## src/rtl/debounce_multi.sv

```systemverilog
// Multi-channel input debouncer: per-channel 2-FF synchroniser and stability counter,
// one shared prescaler tick, runtime threshold. Optional glitch counters: DEBOUNCE_GLITCH_CNT_EN.

module debounce_lane #(
    parameter int   COUNTER_SZ  = 8,
    parameter logic RESET_LEVEL = 1'b0
) (
    input  logic                  i_clk,
    input  logic                  i_rst_n,
    input  logic                  i_in,
    input  logic                  i_tick,
    input  logic [COUNTER_SZ-1:0] i_thr_eff,
    input  logic                  i_glitch_clr,
    output logic                  o_out,
    output logic                  o_up,
    output logic                  o_down,
    output logic                  o_accept,
    output logic [7:0]            o_glitch
);

    logic                  r_sync0, r_sync1;
    logic                  r_out, r_up, r_down, r_pend;
    logic [COUNTER_SZ-1:0] r_cnt;
    logic                  w_mis, w_acc;
    logic [COUNTER_SZ:0]   w_cnt_inc;

    assign w_mis     = (r_sync1 != r_out);
    assign w_cnt_inc = {1'b0, r_cnt} + (COUNTER_SZ+1)'(1);
    // Extra MSB keeps cnt+1 from wrapping before the compare.
    assign w_acc     = w_mis && i_tick && (w_cnt_inc >= {1'b0, i_thr_eff});

    always_ff @(posedge i_clk) begin
        if (!i_rst_n) begin
            r_sync0 <= RESET_LEVEL;
            r_sync1 <= RESET_LEVEL;
            r_out   <= RESET_LEVEL;
            r_up    <= 1'b0;
            r_down  <= 1'b0;
            r_pend  <= 1'b0;
            r_cnt   <= '0;
        end else begin
            r_sync0 <= i_in;
            r_sync1 <= r_sync0;
            r_up    <= w_acc && r_sync1;
            r_down  <= w_acc && !r_sync1;
            if (!w_mis) begin
                r_cnt  <= '0;
                r_pend <= 1'b0;
            end else if (w_acc) begin
                r_out  <= r_sync1;
                r_cnt  <= '0;
                r_pend <= 1'b0;
            end else if (i_tick) begin
                if (r_cnt != '1)
                    r_cnt <= w_cnt_inc[COUNTER_SZ-1:0];
                r_pend <= 1'b1;
            end else begin
                r_pend <= 1'b1;
            end
        end
    end

    assign o_out    = r_out;
    assign o_up     = r_up;
    assign o_down   = r_down;
    assign o_accept = w_acc;

`ifdef DEBOUNCE_GLITCH_CNT_EN
    logic [7:0] r_glitch;
    logic       w_glitch;

    // A pending mismatch that vanished without acceptance was a rejected glitch.
    assign w_glitch = r_pend && !w_mis;

    always_ff @(posedge i_clk) begin
        if (!i_rst_n)
            r_glitch <= '0;
        else if (i_glitch_clr)
            r_glitch <= '0;
        else if (w_glitch && (r_glitch != 8'hFF))
            r_glitch <= r_glitch + 8'd1;
    end

    assign o_glitch = r_glitch;
`else
    logic w_unused;
    assign w_unused = ^{i_glitch_clr, r_pend};
    assign o_glitch = '0;
`endif

endmodule

module debounce_multi #(
    parameter int   CHANNELS    = 4,
    parameter int   COUNTER_SZ  = 8,
    parameter int   PRESCALE    = 54,
    parameter logic RESET_LEVEL = 1'b0
) (
    input  logic                  i_clk,
    input  logic                  i_rst_n,
    input  logic [CHANNELS-1:0]   i_signal_in,
    input  logic [COUNTER_SZ-1:0] i_threshold,
    input  logic                  i_glitch_clr,
    output logic [CHANNELS-1:0]   o_signal_out,
    output logic [CHANNELS-1:0]   o_signal_up,
    output logic [CHANNELS-1:0]   o_signal_down,
    output logic [CHANNELS-1:0]   o_signal_change,
    output logic                  o_any_change,
    output logic [CHANNELS*8-1:0] o_glitch_cnt
);

    localparam int            PW   = (PRESCALE > 1) ? $clog2(PRESCALE) : 1;
    localparam logic [PW-1:0] PMAX = PW'(PRESCALE - 1);

    logic [PW-1:0]              r_pcnt;
    logic                       w_tick;
    logic [COUNTER_SZ-1:0]      w_thr_eff;
    logic [CHANNELS-1:0]        w_acc;
    logic [CHANNELS-1:0][7:0]   w_glitch;
    logic                       r_any;

    // Free-running time base; with PRESCALE=1 the counter sits at 0 and tick stays high.
    assign w_tick = (r_pcnt == PMAX);

    always_ff @(posedge i_clk) begin
        if (!i_rst_n)
            r_pcnt <= '0;
        else if (w_tick)
            r_pcnt <= '0;
        else
            r_pcnt <= r_pcnt + PW'(1);
    end

    assign w_thr_eff = (i_threshold == '0) ? COUNTER_SZ'(1) : i_threshold;

    for (genvar g = 0; g < CHANNELS; g++) begin : g_lane
        debounce_lane #(
            .COUNTER_SZ  (COUNTER_SZ),
            .RESET_LEVEL (RESET_LEVEL)
        ) u_lane (
            .i_clk        (i_clk),
            .i_rst_n      (i_rst_n),
            .i_in         (i_signal_in[g]),
            .i_tick       (w_tick),
            .i_thr_eff    (w_thr_eff),
            .i_glitch_clr (i_glitch_clr),
            .o_out        (o_signal_out[g]),
            .o_up         (o_signal_up[g]),
            .o_down       (o_signal_down[g]),
            .o_accept     (w_acc[g]),
            .o_glitch     (w_glitch[g])
        );
    end

    always_ff @(posedge i_clk) begin
        if (!i_rst_n)
            r_any <= 1'b0;
        else
            r_any <= |w_acc;
    end

    assign o_signal_change = o_signal_up | o_signal_down;
    assign o_any_change    = r_any;
    assign o_glitch_cnt    = w_glitch;

endmodule

```

## config.mk

```make
export PLATFORM = asap7
export DESIGN_NAME = debounce_multi
export DESIGN_NICKNAME = d
export VERILOG_FILES = /design/src/rtl/debounce_multi.sv
export SDC_FILE = /design/constraint.sdc
export NUM_CORES = 1
export LEC_CHECK = 0
export BUFFER_PORTS_ARGS = -buffer_cell BUFx2_ASAP7_75t_R
export CAP_MARGIN = 20
export CORE_MARGIN = 1
export CORE_UTILIZATION = 59
export CORNER = WC
export DETAILED_ROUTE_END_ITERATION = 6
export PLACE_DENSITY = 0.83
export SYNTH_ARGS = -nofsm -noshare
export SYNTH_HDL_FRONTEND = slang
export SYNTH_SLANG_ARGS = --single-unit
```

## constraint.sdc

```tcl
# times in ps, capacitances in fF
create_clock -name i_clk -period 800 [get_ports i_clk]
set_clock_uncertainty 5 [all_clocks]
set_input_delay 240 -clock i_clk [delete_from_list [all_inputs] [get_ports i_clk]]
set_output_delay 240 -clock i_clk [all_outputs]
set_load 2 [all_outputs]
```

* Yosys cells after proc, flatten, opt, wreduce, memory -nomap -nowiden *
Index checks and enable logic that the tools add are counted.

operators by class
  add/sub/neg operators = 5
  magnitude comparators = 4
  equal/unequal tests = 9
  mux-type cells = 1
  bitwise operators = 6
  reductions and logical operators = 35

operators by type and width
  cell                                                            count
  8-bit by 1-bit adder with 9-bit output (second input constant)  4
  9-bit by 8-bit >= comparator with 1-bit output                  4
  8-bit inequality test (second input constant)                   4
  1-bit logical AND                                               16
  2-bit AND reduction                                             8
  3-bit OR reduction                                              4
  8-bit zero test                                                 1
  8-bit 2-to-1 mux                                                1
  6-bit by 1-bit adder with 6-bit output (second input constant)  1
  6-bit == test (second input constant)                           1
  1-bit NOT                                                       5
  1-bit zero test                                                 4
  1-bit inequality test                                           4
  4-bit bitwise OR                                                1
  4-bit OR reduction                                              1
  2-bit OR reduction                                              1

word-level totals
  bits in registers = 59
  input port bits = 15

* Longest topological paths before layout *
Gate-level depths: netlist of run 1.

  word-level depth = 5
  gate-level depth with buffers = 12

* Hierarchy *
From an unflattened synthesis of run 1, not the netlist that was laid out.

second synthesis, totals
  cells, all modules = 557
  area, all modules = 65.654 um2

by module, submodules not included
  module          instances  cells each  area each (um2)  sequential area each (um2)
  debounce_lane   4          130         15.207           3.791
  debounce_multi  1          37          4.826            2.041

* Least setup slack after synthesis of run 1 *
No wires, ideal clock.

  path type = input to register
  from = input port i_threshold[1]
  to = register g_lane[2].u_lane.r_cnt[4]
  setup time = 27.3 ps
  data arrival time = 632.4 ps
  required time = 767.7 ps
  slack = 135.3 ps
  cell stages on the path = 10
  path buffers = 3
  path through = BUFx2 -> OR4x1 -> OAI21x1 -> OA211x2 -> OA222x2 -> OA21x2 -> BUFx6f -> AND2x4 -> OA211x2 -> BUFx3

on the way
  cells in the longest elaborated chain, start to end = 5

ends and longest elaborated chain
  item                                                line  text
  start: declaration                                  102   input logic [COUNTER_SZ-1:0] i_threshold,
  8-bit zero test                                     134   assign w_thr_eff = (i_threshold == '0) ? COUNTER_SZ'(1) : i_threshold;
  8-bit 2-to-1 mux (*)                                134
  9-bit by 8-bit >= comparator with 1-bit output (*)  30    assign w_acc = w_mis && i_tick && (w_cnt_inc >= {1'b0, i_thr_eff});
  1-bit logical AND (*)                               30
  3-bit OR reduction (no line) (*)                    --
  end signal: assignment                              55    r_cnt <= w_cnt_inc[COUNTER_SZ-1:0];
  end: declaration                                    23    logic [COUNTER_SZ-1:0] r_cnt;

Every way passes the cells marked *; elsewhere a longest branch is shown, timed or not.
A chain may end at the register's enable or synchronous reset.

* Worst setup path in the final report of run 1 *
  from = register g_lane[3].u_lane.r_cnt[2]
  to = register r_any (netlist: o_any_change)

on the way
  cells in the longest elaborated chain, start to end = 4

ends and longest elaborated chain
  item                                            line  text
  start: declaration                              23
  start signal: assignment                        55
  8-bit by 1-bit adder with 9-bit output          28    assign w_cnt_inc = {1'b0, r_cnt} + (COUNTER_SZ+1)'(1);
  9-bit by 8-bit >= comparator with 1-bit output  30
  1-bit logical AND                               30
  4-bit OR reduction                              159   r_any <= |w_acc;
  end signal: assignment                          159
  end: declaration                                120   logic r_any;

No other way between the ends.

==> impl_table.tex, run 1 <==
\begin{tabular}{lr}
\hline
Metric & Value \\
\hline
\multicolumn{2}{l}{\textbf{Run}} \\
Number of violations of the max-capacitance limit & 0 \\
\multicolumn{2}{l}{\textbf{Setup path}} \\
Data required time of the worst path & 866 ps \\
Worst Setup Start Kind & flop \\
Worst setup EP type & flop \\
Worst setup slack for register-to-register paths & 109 ps \\
Worst Reg-to-Reg Cells & 9 \\
Type of the worst setup path & flop to flop \\
Buf+Inv Stages, Crit Path & 1 \\
Reg-to-Reg End & o\_any\_change \\
Max FO, Critical Path & 10 \\
Endpoint of the worst setup timing path & o\_any\_change \\
Critical path's top delay family & simple AND/OR/NAND/NOR gates \\
Master of the slowest instance on the critical path & DFFHQNx1\_ASAP7\_75t\_R \\
Critical path startpoint & g\_lane[3].u\_lane.r\_cnt[2] \\
CP Data Arrival Time & 757 ps \\
Series of cell instances along the critical path & OR5x1 -> OR3x1 -> INVx1 -> FAx1 -> AO211x2 -> OR4x1 -> AO21x1 -> NAND2x1 -> OA31x2 \\
Launch point of the worst reg-to-reg path & g\_lane[3].u\_lane.r\_cnt[2] \\
Critical path depth & 9 \\
Slowest cell delay on critical path & 131 ps \\
\multicolumn{2}{l}{\textbf{Global route}} \\
First-pass GRT wire length & 1660 µm \\
Largest net degree at the start of global routing & 37 \\
Congestion Overflow GR & 0 \\
Combined global-route utilization of all metal layers & 0.0827 \\
Vias in the first global route & 3,838 \\
\multicolumn{2}{l}{\textbf{Timing}} \\
Worst-case hold slack & 77.1 ps \\
Final-layout setup total negative slack & 0 ps \\
Total of endpoints with negative setup slack in the final report & 0 \\
Rel. slew slack & 0.233 \\
Final critical-path share of the clock period & 0.863 \\
Max-slew violation count & 0 \\
Setup repair after global routing missed its margin & false \\
Peak clock frequency supported by timing & 1450 MHz \\
Min setup slack post-route & 109 ps \\
Endpoints failing hold & 0 \\
Clock period minus worst slack & 691 ps \\
Worst slew pin tran & 245 ps \\
\multicolumn{2}{l}{\textbf{Power}} \\
Leakage & 794 nW \\
P per Cell Area & 2320 mW/mm² \\
VDD IR max & 0.00159 V \\
Total chip power & 0.148 mW \\
\multicolumn{2}{l}{\textbf{Drt}} \\
Vias per std cell & 7.02 \\
Average wire per standard cell & 1.72 µm \\
Drt initial violations & 89 \\
Final Routed Wirelength & 1020 µm \\
Number of detailed-route iterations in the first pass & 4 \\
Antenna Violating Nets Remaining & 0 \\
Via count of the routed design & 4,168 \\
DRC violation count after routing & 0 \\
\multicolumn{2}{l}{\textbf{Floorplan}} \\
Floorplan die height & 12.3 µm \\
Core Rows & 37 \\
Overall die area & 152 µm² \\
Starting density of the core & 0.615 \\
Die width & 12.3 µm \\
Number of primary I/O pins & 64 \\
Area of the core & 102 µm² \\
\multicolumn{2}{l}{\textbf{Synth}} \\
Commonest cells post-synth & BUFx2\_ASAP7\_75t\_R (66), DFFHQNx1\_ASAP7\_75t\_R (59), INVx1\_ASAP7\_75t\_R (53), AND3x1\_ASAP7\_75t\_R (30), NAND2x1\_ASAP7\_75t\_R (29) \\
Dominant cell type by area after synthesis & DFFHQNx1\_ASAP7\_75t\_R \\
Synthesized area & 63.0 µm² \\
Per-instance average area after synthesis & 0.119 µm² \\
Proportion of synthesized chip area in sequential cells & 0.273 \\
Count of mapped cells out of synthesis & 528 \\
Async set-or-reset flop fraction in the synthesized netlist & 0 \\
Distinct cell type count after synthesis & 47 \\
Top\_reg\_cell synth & DFFHQNx1\_ASAP7\_75t\_R \\
Most used standard cell by instance count after synthesis & BUFx2\_ASAP7\_75t\_R \\
Synth warnings & 1 \\
Most area-consuming cells after synthesis & DFFHQNx1\_ASAP7\_75t\_R (27\%), BUFx2\_ASAP7\_75t\_R (7.6\%), XNOR2x2\_ASAP7\_75t\_R (4.8\%), AND3x1\_ASAP7\_75t\_R (4.2\%), NAND2x1\_ASAP7\_75t\_R (4.0\%) \\
Area share of the largest cell type after synthesis & 0.273 \\
Flip-flop and latch count after synthesis & 59 \\
\multicolumn{2}{l}{\textbf{Placed design}} \\
Buffers added on ports & 30 \\
Post-Place Cells & 578 \\
Detail Placement HPWL & 768 µm \\
Setup slack after placement & 97.0 ps \\
Placer Congestion & 0.554 \\
\multicolumn{2}{l}{\textbf{Layout}} \\
Area growth from synthesis to layout & 1.53\% \\
Diode insertion count for antenna repair & 0 \\
Share of layout cells above drive strength 1 & 0.323 \\
Total number of nets in the final design & 533 \\
Final std cells w/o fill & 594 \\
\multicolumn{2}{l}{\textbf{Clock network}} \\
Clk Latency, worst-skew pair & 96 ps \\
Number of hold-repair buffers added at the cts stage & 0 \\
Number of buffers on the longest clock path & 2 \\
Clock sink total & 59 \\
Buffer count from post-CTS setup fixing & 0 \\
TritonCTS buffer count & 9 \\
H-tree depth reported by CTS & 3 \\
PostCTS Resize Cnt & 0 \\
Clock-pin slew on the worst setup and hold paths & 52 ps \\
Root Buffer Master & BUFx2\_ASAP7\_75t\_R \\
Clock tree from TritonCTS & done \\
\multicolumn{2}{l}{\textbf{Run status}} \\
Status & finished, final reports clean \\
\multicolumn{2}{l}{\textbf{Worst hold path}} \\
Path class of the lowest-slack min-delay path & flop to flop \\
\hline
\end{tabular}
-- routing by layer --
metal  vias to the layer above  share of wire  wire, µm  track usage
M7                           -              0         0            0
M6                           0              0         0            0
M5                           0          0.043        44       0.0331
M4                          51          0.092        94       0.0262
M3                         232           0.50       509        0.170
M2                        2189           0.37       374        0.174
M1                        1696              -         -            -
-- cell families after synthesis --
group                      Yosys count  share of synthesized area
AOI/OAI and AO/OA                  105                      0.201
xor gates and xnor gates            29                     0.0740
adders and majority gates            5                     0.0139
buffers and inverters              141                      0.151
DFF                                 59                      0.273
other                                1                   0.000694
and+or+nand+nor                    188                      0.287
-- report_power, final --
part | total, mW | internal (mW) | leakage, nW | switching (mW)
logic | 0.0124 | 0.00475 | 601 | 0.00705
clock network | 0.0662 | 0.0410 | 41.5 | 0.0252
registers | 0.0698 | 0.0689 | 151 | 0.000714
-- worst min path at each step --
stage,endpoint,depth (start not counted),slack [ps],start
final,g_lane[3].u_lane.r_sync1,2,77,g_lane[3].u_lane.r_sync0
after global routing,g_lane[3].u_lane.r_sync1,2,84,g_lane[3].u_lane.r_sync0
after CTS,g_lane[3].u_lane.r_sync1,2,79,g_lane[3].u_lane.r_sync0
after detailed placement,g_lane[1].u_lane.r_sync1,2,87,g_lane[1].u_lane.r_sync0
after global placement,g_lane[1].u_lane.r_sync1,2,85,g_lane[1].u_lane.r_sync0
after floorplan,g_lane[0].u_lane.r_sync1,2,85,g_lane[0].u_lane.r_sync0
-- state kept, by name (all words and copies together), names as in the netlist --
| register | count |
|---|---|
| g_lane.u_lane.o_down | 4 |
| r_pcnt | 6 |
| g_lane.u_lane.r_sync0 | 4 |
| o_any_change | 1 |
| g_lane.u_lane.r_cnt | 32 |
| g_lane.u_lane.o_up | 4 |
| g_lane.u_lane.r_sync1 | 4 |
| g_lane.u_lane.o_out | 4 |
-- cell type report --
class	instances	area, µm²
fillers	539	38.5
flip-flops and latches	59	17.2
clock buffers	16	2.25
inverters	54	2.38
well taps	74	2.16
repair buffers	32	2.33
tie cells	32	1.40
multi-input cells	327	36.3
-- placed cells by master (no fill, tap or decap), types with 2 or more instances in the layout --
master	count
DFFHQNx1_ASAP7_75t_R	59
INVx1_ASAP7_75t_R	53
BUFx2_ASAP7_75t_R	42
TIELOx1_ASAP7_75t_R	32
AND3x1_ASAP7_75t_R	30
NAND2x1_ASAP7_75t_R	29
AO21x1_ASAP7_75t_R	28
AND2x2_ASAP7_75t_R	27
OR3x1_ASAP7_75t_R	22
XNOR2x2_ASAP7_75t_R	19
OA21x2_ASAP7_75t_R	16
OR4x1_ASAP7_75t_R	16
OR2x2_ASAP7_75t_R	16
NOR2x1_ASAP7_75t_R	15
OAI21x1_ASAP7_75t_R	15
OA211x2_ASAP7_75t_R	14
XOR2x2_ASAP7_75t_R	9
OR5x1_ASAP7_75t_R	8
AND5x1_ASAP7_75t_R	8
AOI21x1_ASAP7_75t_R	6
OAI22x1_ASAP7_75t_R	5
NAND3x1_ASAP7_75t_R	5
AND4x1_ASAP7_75t_R	5
OA31x2_ASAP7_75t_R	4
AO221x1_ASAP7_75t_R	4
AO22x1_ASAP7_75t_R	3
FAx1_ASAP7_75t_R	3
MAJx2_ASAP7_75t_R	2
AO211x2_ASAP7_75t_R	2
AO31x2_ASAP7_75t_R	2
NOR3x1_ASAP7_75t_R	2
AND4x2_ASAP7_75t_R	2
BUFx24_ASAP7_75t_R	2
BUFx10_ASAP7_75t_R	2
BUFx4f_ASAP7_75t_R	2
-- tightest hold or removal path: cells and delay by family, from the launching register on --
family                 cells  cell delay, ps
buffers and inverters      1              12
flip-flops                 1              78
AND/OR/NAND/NOR            1              29
-- through the flow --
stage	utilization	area [µm²]
floorplan	-	64.4
detailed placement	0.602	61.7
finish	0.624	64.0
global placement	0.602	61.7
global route	0.624	64.0
CTS	0.624	64.0
Note: power is estimated with default switching activity, not from simulation.
==> run 2: changes to the inputs <==
--- a/config.mk
+++ b/config.mk
@@ -5,12 +5,13 @@
 export SDC_FILE = /design/constraint.sdc
 export NUM_CORES = 1
 export LEC_CHECK = 0
-export BUFFER_PORTS_ARGS = -buffer_cell BUFx2_ASAP7_75t_R
+export BUFFER_PORTS_ARGS = -buffer_cell BUFx4_ASAP7_75t_R
 export CAP_MARGIN = 20
 export CORE_MARGIN = 1
 export CORE_UTILIZATION = 59
 export CORNER = WC
 export DETAILED_ROUTE_END_ITERATION = 6
+export MAX_ROUTING_LAYER = M5
 export PLACE_DENSITY = 0.83
 export SYNTH_ARGS = -nofsm -noshare
 export SYNTH_HDL_FRONTEND = slang
==> run 2 against run 1 <==
Effect of this change: sequential power barely moved; register-to-register slack improved by 2 ps; sequential share of layout area fell by 0.16 points; flip-flop and latch count did not move; total power fell by 7.5%; final cell count fell by 0.17%; combinational power rose by 4%; critical endpoint unchanged; global-route usage rose by 3.0 points.
==> impl_table.tex, run 2 (same netlist as run 1, synthesis figures left out) <==
\begin{tabular}{lr}
\hline
Metric & Value \\
\hline
\multicolumn{2}{l}{\textbf{Clock network}} \\
Clock sink total & 59 (unchanged) \\
Clock-pin slew on the worst setup and hold paths & 50 ps (was 52 ps) \\
Number of hold-repair buffers added at the cts stage & 0 (unchanged) \\
H-tree depth reported by CTS & 3 (unchanged) \\
Clock tree from TritonCTS & done (unchanged) \\
Buffer count from post-CTS setup fixing & 0 (unchanged) \\
PostCTS Resize Cnt & 0 (unchanged) \\
TritonCTS buffer count & 9 (unchanged) \\
Root Buffer Master & BUFx2\_ASAP7\_75t\_R (unchanged) \\
Number of buffers on the longest clock path & 2 (unchanged) \\
Clk Latency, worst-skew pair & 95 ps (was 96 ps) \\
\multicolumn{2}{l}{\textbf{Layout}} \\
Number of flip-flops under the largest register name & 32 (unchanged) \\
Total number of nets in the final design & 533 (unchanged) \\
Diode insertion count for antenna repair & 0 (unchanged) \\
Most common cell after layout, fill and taps aside & DFFHQNx1\_ASAP7\_75t\_R (unchanged) \\
Reg with most FFs & g\_lane.u\_lane.r\_cnt (unchanged) \\
Regs by FF count & g\_lane.u\_lane.r\_cnt: 32 flops, r\_pcnt: 6 flops (unchanged) \\
Post-Layout Inst Area & 64.4 µm² (was 64.0 µm²) \\
Share of layout cells above drive strength 1 & 0.322 (was 0.323) \\
Area growth from synthesis to layout & 2.15\% (was 1.53\%) \\
Filler Cell Count & 501 (was 539) \\
Final Core Density & 0.628 (was 0.624) \\
Most frequent cells in the layout & DFFHQNx1\_ASAP7\_75t\_R (59), INVx1\_ASAP7\_75t\_R (53), TIELOx1\_ASAP7\_75t\_R (32), AND3x1\_ASAP7\_75t\_R (30), BUFx4\_ASAP7\_75t\_R (30) (was DFFHQNx1\_ASAP7\_75t\_R (59), INVx1\_ASAP7\_75t\_R (53), BUFx2\_ASAP7\_75t\_R (42), TIELOx1\_ASAP7\_75t\_R (32), AND3x1\_ASAP7\_75t\_R (30)) \\
\multicolumn{2}{l}{\textbf{Power}} \\
P per Cell Area & 2130 mW/mm² (was 2320 mW/mm²) \\
Leakage & 825 nW (was 794 nW) \\
VDD IR max & 0.00108 V (was 0.00159 V) \\
\multicolumn{2}{l}{\textbf{Drt}} \\
Number of detailed-route iterations in the first pass & 4 (unchanged) \\
Wire length on M4 & 93 µm (was 94 µm) \\
DRC violation count after routing & 0 (unchanged) \\
Average wire per standard cell & 1.77 µm (was 1.72 µm) \\
Routed length on M2 & 391 µm (was 374 µm) \\
M3 wire len & 523 µm (was 509 µm) \\
Final Routed Wirelength & 1050 µm (was 1020 µm) \\
Vias per std cell & 7.14 (was 7.02) \\
Drt initial violations & 120 (was 89) \\
Via count of the routed design & 4,236 (was 4,168) \\
Antenna Violating Nets Remaining & 0 (unchanged) \\
\multicolumn{2}{l}{\textbf{Global route}} \\
Combined global-route utilization of all metal layers & 0.112 (was 0.0827) \\
Largest net degree at the start of global routing & 37 (unchanged) \\
First-pass GRT wire length & 1750 µm (was 1660 µm) \\
Congestion Overflow GR & 0 (unchanged) \\
Vias in the first global route & 3,915 (was 3,838) \\
\multicolumn{2}{l}{\textbf{Timing}} \\
Total of endpoints with negative setup slack in the final report & 0 (unchanged) \\
Rel. slew slack & 0.252 (was 0.233) \\
Max-slew violation count & 0 (unchanged) \\
Peak clock frequency supported by timing & 1450 MHz (about the same) \\
Final-layout setup total negative slack & 0 ps (unchanged) \\
Worst slew pin tran & 239 ps (was 245 ps) \\
Worst-case hold slack & 78.9 ps (was 77.1 ps) \\
Final critical-path share of the clock period & 0.861 (was 0.863) \\
Setup repair after global routing missed its margin & false (unchanged) \\
Min setup slack post-route & 111 ps (was 109 ps) \\
Clock period minus worst slack & 689 ps (was 691 ps) \\
Endpoints failing hold & 0 (unchanged) \\
\multicolumn{2}{l}{\textbf{Setup path}} \\
Type of the worst setup path & flop to flop (unchanged) \\
Worst setup slack for register-to-register paths & 111 ps (was 109 ps) \\
Worst setup EP type & flop (unchanged) \\
Max FO, Critical Path & 10 (unchanged) \\
CP Data Arrival Time & 756 ps (was 757 ps) \\
Worst Setup Start Kind & flop (unchanged) \\
Data required time of the worst path & 867 ps (was 866 ps) \\
\multicolumn{2}{l}{\textbf{Placed design}} \\
Buffers added on ports & 30 (unchanged) \\
Placer Congestion & 0.566 (was 0.554) \\
Post-Place Cell Area & 62.6 µm² (was 61.7 µm²) \\
Detail Placement HPWL & 784 µm (was 768 µm) \\
Setup slack after placement & 85.8 ps (was 97.0 ps) \\
\multicolumn{2}{l}{\textbf{Floorplan}} \\
Die width & 12.3 µm (unchanged) \\
Starting density of the core & 0.615 (unchanged) \\
Number of primary I/O pins & 64 (unchanged) \\
Overall die area & 152 µm² (unchanged) \\
Floorplan die height & 12.3 µm (unchanged) \\
Core Rows & 37 (unchanged) \\
Area of the core & 102 µm² (unchanged) \\
\multicolumn{2}{l}{\textbf{Worst hold path}} \\
Path class of the lowest-slack min-delay path & flop to flop (unchanged) \\
\multicolumn{2}{l}{\textbf{Run}} \\
Number of violations of the max-capacitance limit & 0 (unchanged) \\
\multicolumn{2}{l}{\textbf{Run status}} \\
Status & finished, final reports clean (unchanged) \\
\hline
\end{tabular}
==> run 2: cell types whose count changed in the layout (fill, tap and decap cells not counted), sizes merged <==
cell	delta
INV	+2
BUF	-3
==> run 2: layer usage <==
metal	vias up	part of all wire	global-route usage
M3	232	0.50	0.179
M2	2263	0.37	0.186
M5	0	0.037	0.0268
M6	0	0	-
M4	47	0.089	0.0259
M7	-	0	-
M1	1694	-	-
==> run 2: area by class of cell <==
type	instances	area, µm²	area share
timing repair buffer	32	3.21	0.0498
clock buffer	13	1.62	0.0251
tie	32	1.40	0.0217
clock inverter	2	0.146	0.00226
sequential	59	17.2	0.267
inverter	54	2.38	0.0369
multi-input combinational	327	36.3	0.563
tap	74	2.16	0.0335
==> run 2: per-stage QoR <==
stage,cells,power (mW)
CTS,593,0.138
global route,593,0.141
global placement,578,0.0853
floorplan,559,0.0859
finish,593,0.137
detailed placement,578,0.0855
==> run 2: report_power, final <==
part | switching [mW] | total (mW) | internal [mW]
clock network | 0.0251 | 0.0545 | 0.0294
logic | 0.00708 | 0.0129 | 0.00522
registers | 0.000715 | 0.0698 | 0.0689
total | 0.0329 | 0.137 | 0.103
==> run 2: path summary, 6_finish.rpt <==
check	from	to	depth (start not counted)
worst max-delay path	g_lane[3].u_lane.r_cnt[2]	o_any_change	9
worst min register to register	g_lane[2].u_lane.r_sync0	g_lane[2].u_lane.r_sync1	2
worst max register to register	g_lane[3].u_lane.r_cnt[2]	o_any_change	9
worst min-delay path	g_lane[2].u_lane.r_sync0	g_lane[2].u_lane.r_sync1	2
==> run 2: critical path, cell delays in order, from the launching register on <==
cell	delay, ps
DFFHQNx1_ASAP7_75t_R	130
OR5x1_ASAP7_75t_R	121
OR3x1_ASAP7_75t_R	71
INVx1_ASAP7_75t_R	31
FAx1_ASAP7_75t_R	73
AO211x2_ASAP7_75t_R	46
OR4x1_ASAP7_75t_R	55
AO21x1_ASAP7_75t_R	46
NAND2x1_ASAP7_75t_R	37
OA31x2_ASAP7_75t_R	51
==> run 3: changes to the inputs <==
--- a/config.mk
+++ b/config.mk
@@ -7,12 +7,14 @@
 export LEC_CHECK = 0
 export BUFFER_PORTS_ARGS = -buffer_cell BUFx4_ASAP7_75t_R
 export CAP_MARGIN = 20
+export CELL_PAD_IN_SITES_DETAIL_PLACEMENT = 2
+export CELL_PAD_IN_SITES_GLOBAL_PLACEMENT = 2
 export CORE_MARGIN = 1
-export CORE_UTILIZATION = 59
+export CORE_UTILIZATION = 38
 export CORNER = WC
 export DETAILED_ROUTE_END_ITERATION = 6
 export MAX_ROUTING_LAYER = M5
-export PLACE_DENSITY = 0.83
+export PLACE_DENSITY_LB_ADDON = 0.1
 export SYNTH_ARGS = -nofsm -noshare
 export SYNTH_HDL_FRONTEND = slang
 export SYNTH_SLANG_ARGS = --single-unit
==> constraint.sdc (replaced) <==
# times in ps, capacitances in fF
create_clock -name i_clk -period 755 [get_ports i_clk]
set_clock_uncertainty 5 [all_clocks]
set_input_delay 226.5 -clock i_clk [delete_from_list [all_inputs] [get_ports i_clk]]
set_output_delay 226.5 -clock i_clk [all_outputs]
set_load 2 [all_outputs]
==> run 3 against run 2 <==
Effect of this change: design area rose by 1.8%; critical path depth fell by 1; sequential power rose by 6.3%; combinational power rose by 8%; total power rose by 13%; setup slack got worse by 3.3 ps; global-route usage fell by 1.8 points.
==> impl_table.tex, run 3 (same netlist as run 1, synthesis figures left out) <==
\begin{tabular}{lr}
\hline
Metric & Value \\
\hline
\multicolumn{2}{l}{\textbf{Layout}} \\
Share of layout cells above drive strength 1 & 0.327 (was 0.322) \\
Number of flip-flops under the largest register name & 32 (unchanged) \\
Area growth from synthesis to layout & 3.96\% (was 2.15\%) \\
Most frequent cells in the layout & DFFHQNx1\_ASAP7\_75t\_R (59), INVx1\_ASAP7\_75t\_R (53), BUFx4\_ASAP7\_75t\_R (39), TIELOx1\_ASAP7\_75t\_R (32), AND3x1\_ASAP7\_75t\_R (30) (was DFFHQNx1\_ASAP7\_75t\_R (59), INVx1\_ASAP7\_75t\_R (53), TIELOx1\_ASAP7\_75t\_R (32), AND3x1\_ASAP7\_75t\_R (30), BUFx4\_ASAP7\_75t\_R (30)) \\
Most common cell after layout, fill and taps aside & DFFHQNx1\_ASAP7\_75t\_R (unchanged) \\
Diode insertion count for antenna repair & 0 (unchanged) \\
Post-Layout Inst Area & 65.5 µm² (was 64.4 µm²) \\
Reg with most FFs & g\_lane.u\_lane.r\_cnt (unchanged) \\
Final Core Density & 0.402 (was 0.628) \\
Total number of nets in the final design & 537 (was 533) \\
Regs by FF count & g\_lane.u\_lane.r\_cnt: 32 flops, r\_pcnt: 6 flops (unchanged) \\
\multicolumn{2}{l}{\textbf{Power}} \\
P per Cell Area & 2360 mW/mm² (was 2130 mW/mm²) \\
VDD IR max & 0.000774 V (was 0.00108 V) \\
Leakage & 837 nW (was 825 nW) \\
\multicolumn{2}{l}{\textbf{Clock network}} \\
H-tree depth reported by CTS & 3 (unchanged) \\
PostCTS Resize Cnt & 0 (unchanged) \\
Clock tree from TritonCTS & done (unchanged) \\
Clk Latency, worst-skew pair & 92 ps (was 95 ps) \\
Clock sink total & 59 (unchanged) \\
Number of buffers on the longest clock path & 2 (unchanged) \\
Number of hold-repair buffers added at the cts stage & 0 (unchanged) \\
TritonCTS buffer count & 9 (unchanged) \\
Root Buffer Master & BUFx4\_ASAP7\_75t\_R (was BUFx2\_ASAP7\_75t\_R) \\
Clock-pin slew on the worst setup and hold paths & 33 ps (was 50 ps) \\
Buffer count from post-CTS setup fixing & 0 (unchanged) \\
\multicolumn{2}{l}{\textbf{Setup path}} \\
Slowest cell delay on critical path & 124 ps (was 130 ps) \\
Data required time of the worst path & 837 ps (was 867 ps) \\
Master of the slowest instance on the critical path & DFFHQNx1\_ASAP7\_75t\_R (unchanged) \\
Series of cell instances along the critical path & NOR2x1 -> AND5x2 -> FAx1 -> OR4x1 -> AND2x2 -> AO21x1 -> AND4x2 -> OA211x2 (was OR5x1 -> OR3x1 -> INVx1 -> FAx1 -> AO211x2 -> OR4x1 -> AO21x1 -> NAND2x1 -> OA31x2) \\
Max FO, Critical Path & 8 (was 10) \\
Type of the worst setup path & flop to flop (unchanged) \\
Worst setup EP type & flop (unchanged) \\
CP Data Arrival Time & 730 ps (was 756 ps) \\
Worst Setup Start Kind & flop (unchanged) \\
\multicolumn{2}{l}{\textbf{Floorplan}} \\
Core Rows & 47 (was 37) \\
Overall die area & 221 µm² (was 152 µm²) \\
Area of the core & 163 µm² (was 102 µm²) \\
Starting density of the core & 0.386 (was 0.615) \\
Floorplan die height & 14.9 µm (was 12.3 µm) \\
Die width & 14.9 µm (was 12.3 µm) \\
Number of primary I/O pins & 64 (unchanged) \\
\multicolumn{2}{l}{\textbf{Worst hold path}} \\
Path class of the lowest-slack min-delay path & flop to flop (unchanged) \\
\multicolumn{2}{l}{\textbf{Global route}} \\
Congestion Overflow GR & 0 (unchanged) \\
Largest net degree at the start of global routing & 37 (unchanged) \\
First-pass GRT wire length & 2080 µm (was 1750 µm) \\
Vias in the first global route & 4,296 (was 3,915) \\
Combined global-route utilization of all metal layers & 0.0944 (was 0.112) \\
\multicolumn{2}{l}{\textbf{Timing}} \\
Rel. slew slack & 0.220 (was 0.252) \\
Clock period minus worst slack & 647 ps (was 689 ps) \\
Endpoints failing hold & 0 (unchanged) \\
Final critical-path share of the clock period & 0.857 (was 0.861) \\
Peak clock frequency supported by timing & 1540 MHz (was 1450 MHz) \\
Max-slew violation count & 0 (unchanged) \\
Total of endpoints with negative setup slack in the final report & 0 (unchanged) \\
Worst slew pin tran & 250 ps (was 239 ps) \\
Setup repair after global routing missed its margin & false (unchanged) \\
Final-layout setup total negative slack & 0 ps (unchanged) \\
\multicolumn{2}{l}{\textbf{Placed design}} \\
Placer Congestion & 0.574 (was 0.566) \\
Post-Place Cell Area & 63.5 µm² (was 62.6 µm²) \\
Detail Placement HPWL & 967 µm (was 784 µm) \\
Buffers added on ports & 30 (unchanged) \\
\multicolumn{2}{l}{\textbf{Drt}} \\
Average wire per standard cell & 2.09 µm (was 1.77 µm) \\
Via count of the routed design & 4,215 (was 4,236) \\
Antenna Violating Nets Remaining & 0 (unchanged) \\
Drt initial violations & 79 (was 120) \\
Number of detailed-route iterations in the first pass & 3 (was 4) \\
DRC violation count after routing & 0 (unchanged) \\
Vias per std cell & 6.83 (was 7.14) \\
Final Routed Wirelength & 1290 µm (was 1050 µm) \\
\multicolumn{2}{l}{\textbf{Run}} \\
Number of violations of the max-capacitance limit & 0 (unchanged) \\
\multicolumn{2}{l}{\textbf{Run status}} \\
Status & finished, final reports clean (unchanged) \\
\hline
\end{tabular}
-- run 3: cell count changes in the layout (fill, tap and decap cells not counted), sizes merged --
cell and change:
BUF +4
-- run 3: final cells by class --
type | count | area [µm²]
clock inverter | 2 | 0.146
tie | 32 | 1.40
sequential | 59 | 17.2
multi-input combinational | 327 | 36.3
fill | 1031 | 97.6
inverter | 54 | 2.38
timing repair buffer | 36 | 3.50
clock buffer | 13 | 1.88
tap | 94 | 2.74
-- run 3: routing by layer --
layer  wire, µm  share of wire  vias to the layer above  global-route usage
M4           41          0.032                       54              0.0175
M3          650           0.50                      128               0.151
M7            0              0                        -                   -
M6            0              0                        0                   -
M5           43          0.033                        0              0.0281
M2          556           0.43                     2331               0.156
M1            -              -                     1702                   -
-- run 3: metrics by stage --
stage / hold slack (ps) / setup WS [ps] / power, mW / cells
3_3_place_gp: 86.2 / 59.7 / 0.0907 / 602
5_1_grt: 88.4 / 80.8 / 0.159 / 617
2_1_floorplan: 85.0 / 97.3 / 0.0909 / 559
4_1_cts: 87.2 / 104 / 0.156 / 617
3_5_place_dp: 86.6 / 36.7 / 0.0909 / 602
6_report: 86.7 / 108 / 0.155 / 617
-- run 3: final timing paths --
path                             startpoint                         to  slack (ps)  cells past startpoint
setup / recovery  g_lane[1].u_lane.r_cnt[1]  g_lane[1].u_lane.r_cnt[4]         108                      8
hold / removal     g_lane[1].u_lane.r_sync0   g_lane[1].u_lane.r_sync1          87                      2
setup reg to reg  g_lane[1].u_lane.r_cnt[1]  g_lane[1].u_lane.r_cnt[4]         108                      8
hold reg to reg    g_lane[1].u_lane.r_sync0   g_lane[1].u_lane.r_sync1          87                      2
-- run 3: where the power goes --
group	total [mW]	internal, mW	leakage (nW)	switching (mW)
registers	0.0742	0.0733	151	0.000743
logic	0.0139	0.00553	650	0.00771
clock network	0.0668	0.0385	37.2	0.0283
total	0.155	0.117	837	0.0367
-- run 3: worst max-delay path: cells and delay by family (launching register included) --
kind | cells | cell delay (ps)
and+or+nand+nor | 5 | 294
DFF | 1 | 124
adders and majority gates | 1 | 115
AOI/OAI and AO/OA | 2 | 102
